==> src/rtl/ask_fsk_demod_pkg.sv <==
// Shared definitions for the ASK/FSK receiver: FSM encodings, mode codes and
// a width helper for the window/crossing counters.
package ask_fsk_demod_pkg;

   typedef logic [1:0] state_t;

   localparam state_t ST_IDLE = 2'd0;
   localparam state_t ST_ACQ  = 2'd1;
   localparam state_t ST_RUN  = 2'd2;

   localparam logic MODE_ASK = 1'b0;
   localparam logic MODE_FSK = 1'b1;

   function automatic int clog2(input int value);
      int r;
      int v;
      r = 0;
      v = value - 1;
      while (v > 0) begin
         r = r + 1;
         v = v >> 1;
      end
      return r;
   endfunction

endpackage

==> src/rtl/ask_fsk_demod_abs_sat.sv <==
// Saturating magnitude of a two's-complement sample; the most negative code
// maps to the largest positive code so the result fits in W-1 bits.
module abs_sat #(
   parameter int W = 8
) (
   input  logic [W-1:0] x,
   output logic [W-2:0] mag
);

   logic [W-1:0] neg_s;

   // negate and clamp the single code that has no positive counterpart
   always_comb begin
      neg_s = {W{1'b0}} - x;
      if (x[W-1] == 1'b0) begin
         mag = x[W-2:0];
      end else if (x == {1'b1, {(W-1){1'b0}}}) begin
         mag = {(W-1){1'b1}};
      end else begin
         mag = neg_s[W-2:0];
      end
   end

endmodule

==> src/rtl/ask_fsk_demod.sv <==
// Receive-side ASK/FSK demodulator: one bit per SPB-sample window, decided by
// windowed peak magnitude (ASK) or windowed zero-crossing count (FSK).
module ask_fsk_demod
   import ask_fsk_demod_pkg::*;
#(
   parameter int W          = 8,
   parameter int SPB        = 256,
   parameter int ZC_THRESH  = 5,
   parameter int AMP_THRESH = 64
) (
   input  logic         clk,
   input  logic         rst,
   input  logic         en,
   input  logic         mode,
   input  logic         s_valid,
   input  logic [W-1:0] s_data,
   output logic         bit_out,
   output logic         bit_valid,
   output logic         locked,
   output logic         lost
);

   localparam int CW = clog2(SPB + 1);
   localparam logic [CW-1:0] SPB_C = CW'(SPB);
   localparam logic [CW-1:0] ZC_C  = CW'(ZC_THRESH);
   localparam logic [W-2:0]  AMP_C = (W-1)'(AMP_THRESH);

   state_t        state_r, state_nx_s;
   logic          prev_sign_r, prev_sign_nx_s;
   logic [CW-1:0] win_cnt_r, win_cnt_nx_s;
   logic [CW-1:0] zc_cnt_r, zc_cnt_nx_s;
   logic [W-2:0]  peak_r, peak_nx_s;
   logic          bit_out_r, bit_out_nx_s;
   logic          bit_valid_r, bit_valid_nx_s;
   logic          locked_r;
   logic          lost_r, lost_nx_s;

   logic [W-2:0]  mag_s;
   logic          sign_s;
   logic          cross_s;
   logic [CW-1:0] win_inc_s;
   logic [CW-1:0] zc_incl_s;
   logic [W-2:0]  peak_max_s;

   abs_sat #(.W(W)) u_abs_sat (
      .x   (s_data),
      .mag (mag_s)
   );

   assign sign_s     = s_data[W-1];
   assign cross_s    = (sign_s != prev_sign_r);
   assign win_inc_s  = win_cnt_r + {{(CW-1){1'b0}}, 1'b1};
   assign zc_incl_s  = (zc_cnt_r == SPB_C) ? zc_cnt_r : (zc_cnt_r + {{(CW-1){1'b0}}, cross_s});
   assign peak_max_s = (mag_s > peak_r) ? mag_s : peak_r;

   // next-state, window accumulation and decision logic
   always_comb begin
      state_nx_s     = state_r;
      prev_sign_nx_s = prev_sign_r;
      win_cnt_nx_s   = win_cnt_r;
      zc_cnt_nx_s    = zc_cnt_r;
      peak_nx_s      = peak_r;
      bit_out_nx_s   = bit_out_r;
      bit_valid_nx_s = 1'b0;
      lost_nx_s      = 1'b0;
      if (!en) begin
         state_nx_s   = ST_IDLE;
         win_cnt_nx_s = {CW{1'b0}};
         zc_cnt_nx_s  = {CW{1'b0}};
         peak_nx_s    = {(W-1){1'b0}};
      end else begin
         case (state_r)
            ST_IDLE: begin
               state_nx_s = ST_ACQ;
            end
            ST_ACQ: begin
               if (s_valid) begin
                  prev_sign_nx_s = sign_s;
                  if (mag_s >= AMP_C) begin
                     // the acquiring sample is already sample 1 of the first window
                     state_nx_s   = ST_RUN;
                     win_cnt_nx_s = {{(CW-1){1'b0}}, 1'b1};
                     peak_nx_s    = mag_s;
                     zc_cnt_nx_s  = {CW{1'b0}};
                  end else begin
                     state_nx_s = ST_ACQ;
                  end
               end else begin
                  state_nx_s = ST_ACQ;
               end
            end
            ST_RUN: begin
               if (s_valid) begin
                  prev_sign_nx_s = sign_s;
                  if (win_inc_s == SPB_C) begin
                     win_cnt_nx_s = {CW{1'b0}};
                     zc_cnt_nx_s  = {CW{1'b0}};
                     peak_nx_s    = {(W-1){1'b0}};
                     if ((mode == MODE_FSK) && (zc_incl_s == {CW{1'b0}})) begin
                        lost_nx_s  = 1'b1;
                        state_nx_s = ST_ACQ;
                     end else if (mode == MODE_FSK) begin
                        bit_valid_nx_s = 1'b1;
                        bit_out_nx_s   = (zc_incl_s >= ZC_C);
                     end else begin
                        bit_valid_nx_s = 1'b1;
                        bit_out_nx_s   = (peak_max_s >= AMP_C);
                     end
                  end else begin
                     win_cnt_nx_s = win_inc_s;
                     zc_cnt_nx_s  = zc_incl_s;
                     peak_nx_s    = peak_max_s;
                  end
               end else begin
                  state_nx_s = ST_RUN;
               end
            end
            default: begin
               state_nx_s   = ST_IDLE;
               win_cnt_nx_s = {CW{1'b0}};
               zc_cnt_nx_s  = {CW{1'b0}};
               peak_nx_s    = {(W-1){1'b0}};
            end
         endcase
      end
   end

   // state and output registers
   always_ff @(posedge clk or negedge rst) begin
      if (!rst) begin
         state_r     <= ST_IDLE;
         prev_sign_r <= 1'b0;
         win_cnt_r   <= {CW{1'b0}};
         zc_cnt_r    <= {CW{1'b0}};
         peak_r      <= {(W-1){1'b0}};
         bit_out_r   <= 1'b0;
         bit_valid_r <= 1'b0;
         locked_r    <= 1'b0;
         lost_r      <= 1'b0;
      end else begin
         state_r     <= state_nx_s;
         prev_sign_r <= prev_sign_nx_s;
         win_cnt_r   <= win_cnt_nx_s;
         zc_cnt_r    <= zc_cnt_nx_s;
         peak_r      <= peak_nx_s;
         bit_out_r   <= bit_out_nx_s;
         bit_valid_r <= bit_valid_nx_s;
         locked_r    <= (state_nx_s == ST_RUN);
         lost_r      <= lost_nx_s;
      end
   end

   assign bit_out   = bit_out_r;
   assign bit_valid = bit_valid_r;
   assign locked    = locked_r;
   assign lost      = lost_r;

endmodule

==> config.mk <==
export PLATFORM = asap7
export DESIGN_NAME = ask_fsk_demod
export DESIGN_NICKNAME = d
export VERILOG_FILES = /design/src/rtl/ask_fsk_demod_pkg.sv /design/src/rtl/ask_fsk_demod_abs_sat.sv /design/src/rtl/ask_fsk_demod.sv
export SDC_FILE = /design/constraint.sdc
export NUM_CORES = 1
export LEC_CHECK = 0
export BUFFER_PORTS_ARGS = -buffer_cell BUFx2_ASAP7_75t_R
export CORE_MARGIN = 3
export CORE_UTILIZATION = 40
export CORNER = BC
export DETAILED_ROUTE_END_ITERATION = 10
export SYNTH_ARGS = -nofsm -noshare
export SYNTH_HDL_FRONTEND = slang
export SYNTH_SLANG_ARGS = --single-unit
==> constraint.sdc <==
# times in ps, capacitances in fF
create_clock -name clk -period 300 [get_ports clk]
set_input_delay 60 -clock clk [delete_from_list [all_inputs] [get_ports clk]]
set_output_delay 60 -clock clk [all_outputs]
set_load 1 [all_outputs]
Yosys cells after proc, flatten, opt, wreduce, memory -nomap -nowiden --
Index checks and enable logic that the tools add are counted. Widths: inputs -> output; s select.
Storage, ports and cells: flip-flop bits (word level) 32, bits of input ports 13, logic and storage cells 75, output and inout port bits 4
Cells by class: add/sub/neg operators 3, mux-type cells 40, equal/unequal tests 11, order comparisons 4, bitwise operators 1, reduce and logical (&&, ||, !) cells 7
Operators with widths (number):
- $mux 9 | 11
- $mux 7 | 8
- $pmux 9 s3 | 2
- $pmux 7 s3 | 1
- $eq 9x9->1 const B | 2
- $ge 7x7->1 const B | 2
- $mux 2 | 6
- $mux 1 | 11
- $add 9x1->9 | 1
- $add 9x1->9 const B | 1
- $ge 9x3->1 const B | 1
- $logic_not 9->1 | 1
- $ne 3x3->1 const B | 3
- $eq 8x8->1 const B | 1
- $gt 7x7->1 | 1
- $sub 1x7->7 const A | 1
- $pmux 2 s3 | 1
- $reduce_and 5->1 | 1
- $eq 2x2->1 const B | 2
- $reduce_and 4->1 | 1
- $reduce_and 3->1 | 1
- $eq 2x1->1 const B | 1
- $logic_not 2->1 | 1
- $ne 2x2->1 const B | 1
- other kinds (4) | 4

Depth between registers and ports, before layout --
Gate-level depths: netlist of run 1.
depth in word-level cells 11, depth in mapped cells 8, gate-level depth less buffers 6

By module --
From an unflattened synthesis of run 1, not the netlist that was laid out.
Unflattened totals: cell total of the unflattened synthesis 188, area total of the unflattened synthesis 25.690 um^2
Modules (own cells, without submodules):
- ask_fsk_demod | area an instance 22.657 um^2, sequential area each 9.477 um^2, cells each 158, times used 1
- abs_sat | area an instance 3.033 um^2, sequential area each 0.000 um^2, cells each 30, times used 1

Least setup slack after synthesis of run 1 --
Ideal clock, no wire load.
path type reg-to-reg, from register win_cnt_r[0], to register zc_cnt_r[6], slack 82.0 ps, library setup time 5.2 ps, clock period less this slack 218.0 ps, data arrival time 212.8 ps, buffers on the path 1, data required time 294.8 ps, stages on the path, launching flop included 7, cell sequence DFFASRHQNx1 > OR5x1 > OR5x1 > AND2x2 > BUFx3 > AO21x1 > OA21x2
Between the ends: word-level cells in the longest chain between the ends 6
RTL lines:
- start, declared | line ask_fsk_demod.sv:30 | logic [CW-1:0] win_cnt_r, win_cnt_nx_s;
- start signal, assigned | line ask_fsk_demod.sv:133 | win_cnt_r <= {CW{1'b0}};
- start signal, assigned | line ask_fsk_demod.sv:143 | win_cnt_r <= win_cnt_nx_s;
- $add 9x1->9 | line ask_fsk_demod.sv:52 | assign win_inc_s = win_cnt_r + {{(CW-1){1'b0}}, 1'b1};
- $eq 9x9->1 | line ask_fsk_demod.sv:95 | if (win_inc_s == SPB_C) begin
- $mux 9 | line ask_fsk_demod.sv:95
- $mux 9 | line ask_fsk_demod.sv:93 | if (s_valid) begin
- $pmux 9 s3 | line ask_fsk_demod.sv:72 | case (state_r)
- $mux 9 | line ask_fsk_demod.sv:66 | if (!en) begin
- end signal, assigned | line ask_fsk_demod.sv:134 | zc_cnt_r <= {CW{1'b0}};
- end signal, assigned | line ask_fsk_demod.sv:144 | zc_cnt_r <= zc_cnt_nx_s;
- end, declared | line ask_fsk_demod.sv:31 | logic [CW-1:0] zc_cnt_r, zc_cnt_nx_s;
Every way passes these cells. The select of a mux whose other input is x is not followed. A chain may end at the register's enable or synchronous reset.

Final worst setup path of run 1 --
from register win_cnt_r[0], to register zc_cnt_r[3]
The elaborated chain is that of the path after synthesis.

==> results.py, run 1 <==
metrics = {
    "status": {
        "outcome": "finished, final reports clean",
    },
    "global_route": {
        "grt_max_degree": 26,
        "grt_pass1_wl_um": 748,
        "grt_pass1_vias": 1489,
        "track_usage": 0.0296,
        "grt_overflow_total": 0,
    },
    "placed_design": {
        "gp_congestion": 0.518,
        "dp.final_hpwl_um": 344,
        "port_buffers": 16,
    },
    "pwr": {
        "power_uw": 226,
        "powerDensity_nw_per_um2": 8290,
        "clock_power_share": 0.336,
        "power_switching_uw": 81.9,
        "p_int_uw": 144,
        "seqPwrFrac": 0.398,
        "combinationalPowerShare": 0.266,
        "p_leak_nw": 12.7,
        "vdd_drop_max_mv": 1.98,
        "netSwitchingFraction": 0.363,
    },
    "synth": {
        "yosysTopAreaCellShare": 0.398,
        "async_flop_share": 1.00,
        "yosysTopAreaCell": "DFFASRHQNx1",
        "synthFlopType": "DFFASRHQNx1",
        "synth_cell_types": 30,
        "synthTopCellsByArea": "DFFASRHQNx1 (40%), AO21x1 (5.9%), OAI21x1 (5.9%), INVx1 (5.3%), OR3x1 (4.0%)",
        "netlist_instances": 183,
        "yosysSeqAreaShare": 0.398,
        "synth.cell_area_um2": 23.8,
        "ys_ff_latch": 25,
        "ys_warn_count": 1,
        "synth_area_per_cell_um2": 0.130,
    },
    "die": {
        "core_um2": 55.9,
        "initial_utilization": 0.426,
        "rows": 27,
        "die_y_um": 13.7,
        "die_w_um": 13.7,
        "pin_count": 17,
        "dieArea_um2": 188,
    },
    "critical_path": {
        "reg2reg_depth": 6,
        "cp.depth": 6,
        "worstSetupEndpointType": "flop",
        "cp_slowest_stage_delay_ps": 63,
        "required_ps": 334,
        "crit_start": "win_cnt_r[0]$_DFFE_PN0P_",
        "worst_path_most_repeated_cell": "OR5x1",
        "crit_slowest_cell": "DFFASRHQNx1",
        "r2r-start": "win_cnt_r[0]$_DFFE_PN0P_",
        "cp.arrival_ps": 276,
        "critPathTopFamily": "simple AND/OR/NAND/NOR gates",
        "endpoint": "zc_cnt_r[3]$_DFFE_PN0P_",
        "critical_path_buf_inv_count": 1,
        "worstPathCellList": "OR5x1 -> OR5x1 -> AND2x2 -> INVx1 -> OA211x2 -> AOI21x1",
        "reg2reg_to": "zc_cnt_r[3]$_DFFE_PN0P_",
        "path_class": "reg2reg",
        "crit_path_start_kind": "flop",
        "reg2reg_setup_slack_ps": 59,
        "path_max_fanout": 14,
    },
    "drt": {
        "vias": 1654,
        "dr.pass1.iters": 2,
        "wirelength_um": 451,
        "drc_errors": 0,
        "wl_per_cell_um": 1.66,
        "routed_via_density": 6.08,
        "drtIter0Drc": 76,
        "drtAntennaViolNets": 0,
    },
    "clock_network": {
        "cts_hold_buf": 0,
        "numCtsBuffers": 3,
        "cts_resized": 0,
        "clk_pin_slew_ps": 32,
        "root_buffer": "BUFx2",
        "post-cts-setup-buffers": 0,
        "cts.path.max_buffers": 2,
        "cts_htree_levels": 1,
        "tritoncts": "done",
        "clock_sinks": 25,
        "clk_latency_ps": 37,
    },
    "hold_path": {
        "hold_class": "in2async",
    },
    "sta": {
        "period_needed_ps": 241,
        "max_freq_ghz": 4.15,
        "setup_viol": 0,
        "drv_slew": 0,
        "worst_slew_pin_slew_ps": 86.3,
        "slew_headroom": 0.730,
        "fin_setup_tns_ps": 0,
        "finalHoldViolations": 0,
        "skew_ps": 3.44,
        "rsz0062_at_grt": "false",
        "finalCritPeriodShare": 0.804,
    },
    "finish": {
        "fillers": 306,
        "fin_nets": 232,
        "antenna_cells": 0,
        "final_util": 0.486,
        "drive_gt1_frac": 0.216,
        "regArea_um2": 9.48,
        "syn_to_final_growth_pct": 14.1,
        "multi_input_area_um2": 12.2,
    },
    "job": {
        "max_cap_violations": 0,
    },
}
worst min path at each step:
stage                                  start                       end  slack, ps  cells after the start
finish                                   rst            lost$_DFF_PN0_         29                      1
CTS                                      rst            lost$_DFF_PN0_         30                      1
detailed placement  win_cnt_r[8]$_DFFE_PN0P_  win_cnt_r[8]$_DFFE_PN0P_         37                      1
global placement    win_cnt_r[8]$_DFFE_PN0P_  win_cnt_r[8]$_DFFE_PN0P_         37                      1
floorplan           win_cnt_r[8]$_DFFE_PN0P_  win_cnt_r[8]$_DFFE_PN0P_         36                      1
global route                             rst            lost$_DFF_PN0_         27                      1
area by class of cell:
class | instances | area share
flip-flops and latches | 25 | 0.349
tie cells | 25 | 0.0402
inverters | 29 | 0.0466
clock buffers | 4 | 0.0166
well taps | 54 | 0.0579
multi-input cells | 119 | 0.447
repair buffers | 16 | 0.0429
state kept, by name (all words and copies together), names as in the netlist:
| name | cells |
|---|---|
| win_cnt_r | 9 |
| zc_cnt_r | 9 |
| bit_out | 1 |
| bit_valid | 1 |
| locked | 1 |
| lost | 1 |
| peak_r | 1 |
| prev_sign_r | 1 |
| state_r | 1 |
synth_stat cells (3+ instances only):
library cell / count
AND2x2: 6
AND3x1: 6
AND4x1: 9
AO21x1: 16
AOI21x1: 5
BUFx2: 5
BUFx6f: 3
DFFASRHQNx1: 25
INVx1: 29
NAND2x1: 9
NOR2x1: 7
OA211x2: 5
OA21x2: 6
OAI21x1: 12
OR2x2: 5
OR3x1: 11
OR4x1: 5
layout by cell type, fill, tap and decap left out, drive strengths merged, types with 2 or more instances in the layout:
cell        n
INV        29
DFFASRHQN  25
TIEHI      25
BUF        20
AO21       16
OR3        13
OAI21      12
AND4        9
NAND2       9
NOR2        7
AND3        6
AND2        6
OA21        6
OR4         5
AOI21       5
OA211       5
OR2         5
XOR2        2
NOR3        2
OR5         2
AO221       2
AOI22       2
power groups by stage:
stage               registers, mW  logic [mW]  clock network [mW]
finish                     0.0897      0.0600              0.0757
floorplan                  0.0911      0.0521                   0
global placement           0.0922      0.0599                   0
global route               0.0904      0.0635              0.0812
detailed placement         0.0923      0.0600                   0
CTS                        0.0897      0.0603              0.0783
kinds of logic (layout without fill, tap and decap cells):
kind of cell / Yosys count / count (layout) / synth area share
other cells: 1 / 25 / 0.00183
flops: 25 / 25 / 0.398
buf+inv: 38 / 49 / 0.0905
fa+ha+maj: 1 / 1 / 0.00550
xor+xnor: 2 / 2 / 0.0135
simple gates: 65 / 65 / 0.258
compound gates: 51 / 51 / 0.233
layer usage:
metal	wire length, µm	part of all wire	vias up	GRT usage
M1	-	-	679	-
M2	213	0.47	917	0.0776
M3	204	0.45	50	0.0506
M4	22	0.049	8	0.00680
M5	10	0.022	0	0.00837
M6	0	0	0	0
M7	0	0	-	0
per-stage QoR:
step	cells	hold slack, ps	area (µm²)	setup WS [ps]
floorplan	207	35.7	24.9	82.0
global placement	268	36.9	26.7	56.9
detailed placement	268	37.2	26.7	55.6
CTS	272	29.7	27.2	56.3
global route	272	27.2	27.2	50.6
finish	272	28.6	27.2	58.8
Note: power is estimated with default switching activity, not from simulation.
==> inputs of run 2 (changes only) <==
Settings changed: ABC_AREA from default to 1.
Clock period 300 ps to 250 ps, I/O delays scaled along.
==> results.py, run 2 <==
metrics = {
    "pwr": {
        "combinationalPowerShare": 0.378,
        "p_leak_nw": 13.9,
        "vdd_drop_max_mv": 2.88,
        "powerDensity_nw_per_um2": 9760,
        "seqPwrFrac": 0.374,
        "netSwitchingFraction": 0.427,
        "power_uw": 282,
        "clock_power_share": 0.249,
        "p_int_uw": 162,
        "power_switching_uw": 120,
    },
    "die": {
        "die_w_um": 13.8,
        "initial_utilization": 0.417,
        "pin_count": 17,
        "rows": 28,
        "die_y_um": 13.8,
        "core_um2": 58.8,
        "dieArea_um2": 191,
    },
    "synth": {
        "synth_cell_types": 31,
        "netlist_instances": 177,
        "yosysTopAreaCell": "DFFASRHQNx1",
        "synth_comb_area_leader": "simple AND/OR/NAND/NOR gates",
        "synthFlopType": "DFFASRHQNx1",
        "ys_ff_latch": 25,
        "yosysMostFrequentCell": "INVx1",
        "synth.cell_area_um2": 24.5,
        "yosysSeqAreaShare": 0.386,
        "async_flop_share": 1.00,
        "synth-simple-area-share": 0.298,
        "yosysTopAreaCellShare": 0.386,
        "synth_area_per_cell_um2": 0.139,
        "ys_warn_count": 1,
        "synthXorXnorAreaFrac": 0.0523,
        "synth_fa_ha_area_frac": 0,
        "ys_top_cells_by_count": "INVx1 (28), DFFASRHQNx1 (25), NAND2x1 (20), NOR2x1 (16), OAI22x1 (11)",
        "synthTopCellsByArea": "DFFASRHQNx1 (39%), NAND2x1 (7.1%), OAI22x1 (6.5%), NOR2x1 (5.7%), INVx1 (5.0%)",
        "synth-compound-area-share": 0.182,
    },
    "global_route": {
        "grt_overflow_total": 0,
        "track_usage": 0.0271,
        "grt_pass1_vias": 1525,
        "grt_max_degree": 26,
        "grt_pass1_wl_um": 699,
    },
    "sta": {
        "finalHoldViolations": 0,
        "drv_slew": 0,
        "worst_slew_pin_slew_ps": 82.2,
        "skew_ps": 3.77,
        "fin_setup_tns_ps": 0,
        "max_freq_ghz": 4.22,
        "slew_headroom": 0.743,
        "period_needed_ps": 237,
        "setup_viol": 0,
        "rsz0062_at_grt": "false",
        "finalCritPeriodShare": 0.947,
    },
    "drt": {
        "drtAntennaViolNets": 0,
        "dr.pass1.iters": 2,
        "wl_per_cell_um": 1.48,
        "routed_via_density": 5.62,
        "drc_errors": 0,
        "wirelength_um": 413,
        "drtIter0Drc": 47,
        "vias": 1568,
    },
    "job": {
        "max_cap_violations": 0,
    },
    "finish": {
        "final_common_cell": "INVx1",
        "antenna_cells": 0,
        "drive_gt1_frac": 0.274,
        "syn_to_final_growth_pct": 17.6,
        "final_cell_mix": "INVx1 (28), DFFASRHQNx1 (25), TIEHIx1 (25)",
        "largestRegisters": "win_cnt_r (9), zc_cnt_r (9)",
        "fin_nets": 237,
    },
    "critical_path": {
        "cp_slowest_stage_delay_ps": 53,
        "required_ps": 277,
        "critPathTopFamily": "simple AND/OR/NAND/NOR gates",
        "crit_path_start_kind": "flop",
        "crit_slowest_cell": "DFFASRHQNx1",
        "cp.arrival_ps": 263,
        "worst_path_most_repeated_cell": "AND3x2",
        "path_max_fanout": 8,
        "worstPathCellList": "INVx1 -> AND3x2 -> NOR2x1 -> OA21x2 -> AND2x4 -> AO21x2 -> NAND2x2 -> OR2x2 -> AND3x2",
        "worstSetupEndpointType": "flop",
        "path_class": "reg2reg",
        "critical_path_buf_inv_count": 1,
    },
    "clock_network": {
        "clock_sinks": 25,
        "clk_latency_ps": 38,
        "clk_pin_slew_ps": 34,
        "post-cts-setup-buffers": 0,
        "cts_hold_buf": 0,
        "cts.path.max_buffers": 2,
        "cts_htree_levels": 1,
        "tritoncts": "done",
        "root_buffer": "BUFx2",
        "numCtsBuffers": 3,
    },
    "placed_design": {
        "port_buffers": 16,
        "gp_congestion": 0.518,
        "dp.final_hpwl_um": 334,
    },
    "hold_path": {
        "hold_class": "in2async",
    },
    "status": {
        "outcome": "finished, final reports clean",
    },
}
run 2: cell count changes after synthesis, moves of 6 or more:
cell	previous run	this run
AO21x1	16	6
NOR2x1	7	16
NAND2x1	9	20
OAI22x1	1	11
OAI21x1	12	6
AND4x1	9	2
OR3x1	11	0
run 2: metrics by stage:
step	instances	hold WS (ps)	util	instance area, µm²	setup WS [ps]
3_5_place_dp	275	39.8	0.485	28.5	1.45
3_3_place_gp	275	39.9	0.485	28.5	3.12
2_1_floorplan	201	33.1	-	25.6	22.3
6_report	279	18.1	0.491	28.9	13.2
5_1_grt	279	18.5	0.491	28.9	5.03
4_1_cts	279	19.6	0.491	28.9	12.6
run 2: worst paths after layout:
kind,end,slack [ps],startpoint,cells after the start
worst max-delay path,win_cnt_r[6]$_DFFE_PN0P_,13,state_r[0]$_DFF_PN0_,9
max in group asynchronous,zc_cnt_r[2]$_DFFE_PN0P_,212,rst,1
worst min register to register,peak_r[6]$_DFFE_PN0P_,40,peak_r[6]$_DFFE_PN0P_,1
worst max register to register,win_cnt_r[6]$_DFFE_PN0P_,13,state_r[0]$_DFF_PN0_,9
worst min-delay path,win_cnt_r[4]$_DFFE_PN0P_,18,rst,1
min in group clk,prev_sign_r$_DFFE_PN0P_,28,s_data[7],2
run 2: repair_timing:
item,CTS,global route
gates resized for setup,1,0
endpoints found under the hold margin,0,0
setup endpoints to repair,1,0
run 2: area by class of cell:
| type | instances | area (µm²) |
|---|---|---|
| fillers | 335 | 29.9 |
| multi-input cells | 114 | 13.1 |
| flip-flops and latches | 25 | 9.48 |
| repair buffers | 23 | 1.78 |
| well taps | 56 | 1.63 |
| inverters | 32 | 1.47 |
| tie cells | 25 | 1.09 |
| clock buffers | 3 | 0.219 |
| clock inverters | 1 | 0.0875 |
run 2: worst register-to-register path: stages, from the launching register on:
cell and delay (ps):
DFFASRHQNx1 53, INVx1 13, AND3x2 25, NOR2x1 12
OA21x2 22, AND2x4 17, AO21x2 31, NAND2x2 15
OR2x2 18, AND3x2 19
run 2: logic make-up (layout without fill, tap and decap cells):
group,Yosys count,count (layout)
flip-flops,25,25
buffers and inverters,37,59
other,1,25
AO/OA/AOI/OAI,37,37
AND/OR/NAND/NOR,69,69
XOR/XNOR,8,8
run 2: routing by layer:
metal | up-vias | routed length, µm | GRT usage | part of all wire
M1 | 635 | - | - | -
M2 | 864 | 163 | 0.0595 | 0.39
M3 | 53 | 194 | 0.0497 | 0.47
M4 | 16 | 26 | 0.0102 | 0.063
M5 | 0 | 28 | 0.0131 | 0.068
M6 | 0 | 0 | 0 | 0
M7 | - | 0 | 0 | 0
run 2: power by group through the flow:
stage | logic, mW | registers [mW] | clock network, mW
floorplan | 0.0876 | 0.109 | 0
global placement | 0.107 | 0.108 | 0
detailed placement | 0.107 | 0.108 | 0
CTS | 0.107 | 0.105 | 0.0725
global route | 0.112 | 0.106 | 0.0764
finish | 0.106 | 0.105 | 0.0700
==> inputs of run 3 (changes only) <==
Settings changed: CORE_UTILIZATION 40 to 45.
==> results.py, run 3 (synthesis results as in run 2) <==
metrics = {
    "drt": {
        "drtIter0Drc": 36,
        "routed_via_density": 5.68,
        "wl_per_cell_um": 1.60,
        "wirelength_um": 443,
        "vias": 1572,
        "dr.pass1.iters": 4,
        "drc_errors": 0,
        "drtAntennaViolNets": 0,
    },
    "pwr": {
        "powerDensity_nw_per_um2": 10500,
        "vdd_drop_max_mv": 2.67,
        "p_leak_nw": 14.3,
    },
    "critical_path": {
        "path_class": "reg2reg",
        "crit_start": "win_cnt_r[0]$_DFFE_PN0P_",
        "r2r-start": "win_cnt_r[0]$_DFFE_PN0P_",
        "reg2reg_to": "win_cnt_r[1]$_DFFE_PN0P_",
        "reg2reg_setup_slack_ps": 7,
        "worstSetupEndpointType": "flop",
        "path_max_fanout": 4,
        "reg2reg_depth": 10,
        "required_ps": 274,
        "crit_path_start_kind": "flop",
        "cp.arrival_ps": 267,
    },
    "global_route": {
        "grt_pass1_wl_um": 740,
        "grt.busiest_layer": "M3",
        "track_usage": 0.0309,
        "gr-usage-m2": 0.0588,
        "grt_max_degree": 26,
        "grt_pass1_vias": 1602,
        "use_m3": 0.0663,
        "grt_overflow_total": 0,
        "grt_use_m4": 0.00882,
    },
    "die": {
        "initial_utilization": 0.476,
        "rows": 26,
        "die_w_um": 13.4,
        "dieArea_um2": 179,
        "die_y_um": 13.4,
        "pin_count": 17,
        "core_um2": 51.6,
    },
    "sta": {
        "slew_headroom": 0.735,
        "rsz0062_at_grt": "false",
        "skew_ps": 3.25,
        "setup_viol": 0,
        "period_needed_ps": 243,
        "worst_slew_pin_slew_ps": 84.8,
        "holdWs_ps": 18.5,
        "finalCritPeriodShare": 0.971,
        "drv_slew": 0,
        "max_freq_ghz": 4.12,
        "finalHoldViolations": 0,
        "fin_setup_tns_ps": 0,
    },
    "finish": {
        "antenna_cells": 0,
        "fin_nets": 239,
        "drive_gt1_frac": 0.280,
        "syn_to_final_growth_pct": 18.4,
        "final_cell_mix": "INVx1 (28), DFFASRHQNx1 (25), TIEHIx1 (25)",
        "largestRegisters": "win_cnt_r (9), zc_cnt_r (9)",
        "final_common_cell": "INVx1",
    },
    "placed_design": {
        "gp_congestion": 0.529,
        "dp.final_hpwl_um": 369,
        "port_buffers": 16,
    },
    "clock_network": {
        "cts.path.max_buffers": 2,
        "tritoncts": "done",
        "clk_latency_ps": 37,
        "cts_htree_levels": 1,
        "numCtsBuffers": 3,
        "clk_pin_slew_ps": 32,
        "cts_hold_buf": 0,
        "clock_sinks": 25,
        "root_buffer": "BUFx2",
    },
    "job": {
        "max_cap_violations": 0,
    },
    "status": {
        "outcome": "finished, final reports clean",
    },
    "hold_path": {
        "hold_class": "in2async",
    },
}
==> run 3: repair_timing <==
action,in CTS,in global routing
hold endpoints to repair,0,0
resized for setup,1,0
setup endpoints to repair,2,2
setup buffers,0,2
==> run 3: cell type report <==
type	count	area (µm²)
multi-input combinational	114	13.1
tap	52	1.52
clock buffer	4	0.452
tie	25	1.09
inverter	32	1.47
fill	282	22.5
timing repair buffer	25	1.95
sequential	25	9.48
==> run 3: routing by layer <==
layer	up-vias	wire, µm
M1	639	-
M2	872	151
M3	44	238
M4	17	21
M5	0	32
M6	0	0
M7	-	0
==> run 3: critical path: stages (launching register included) <==
cell and delay, ps:
DFFASRHQNx1 55, NOR2x1 16, AND2x2 21, NAND2x1 15, NOR2x1 14, AND4x1 20, AO21x1 28, INVx2 16
NAND2x1 13, AO21x1 20, NAND2x1 8
==> run 3: metrics by stage <==
step | utilization | worst slack, ps | power (mW) | instances | instance area, µm²
2_1_floorplan | - | 22.3 | 0.197 | 201 | 25.6
3_3_place_gp | 0.551 | 1.04 | 0.212 | 271 | 28.4
3_5_place_dp | 0.551 | -1.67 | 0.213 | 271 | 28.4
4_1_cts | 0.560 | 5.47 | 0.303 | 275 | 28.9
5_1_grt | 0.564 | 2.63 | 0.317 | 277 | 29.1
6_report | 0.564 | 7.18 | 0.306 | 277 | 29.1
==> run 3: how the worst max path moves through the flow <==
stage                               end  slack [ps]  cells past startpoint
2_1_floorplan  win_cnt_r[6]$_DFFE_PN0P_          22                     10
3_3_place_gp    zc_cnt_r[0]$_DFFE_PN0P_           1                      9
3_5_place_dp    zc_cnt_r[7]$_DFFE_PN0P_          -2                      9
4_1_cts        win_cnt_r[1]$_DFFE_PN0P_           5                     10
5_1_grt        win_cnt_r[1]$_DFFE_PN0P_           3                     10
6_report       win_cnt_r[1]$_DFFE_PN0P_           7                     10
==> run 3: where the power goes <==
part | internal (mW) | leakage [nW] | switching (mW)
logic | 0.0459 | 11.4 | 0.0628
registers | 0.0982 | 2.54 | 0.00805
clock network | 0.0437 | 0.359 | 0.0469
total | 0.188 | 14.3 | 0.118
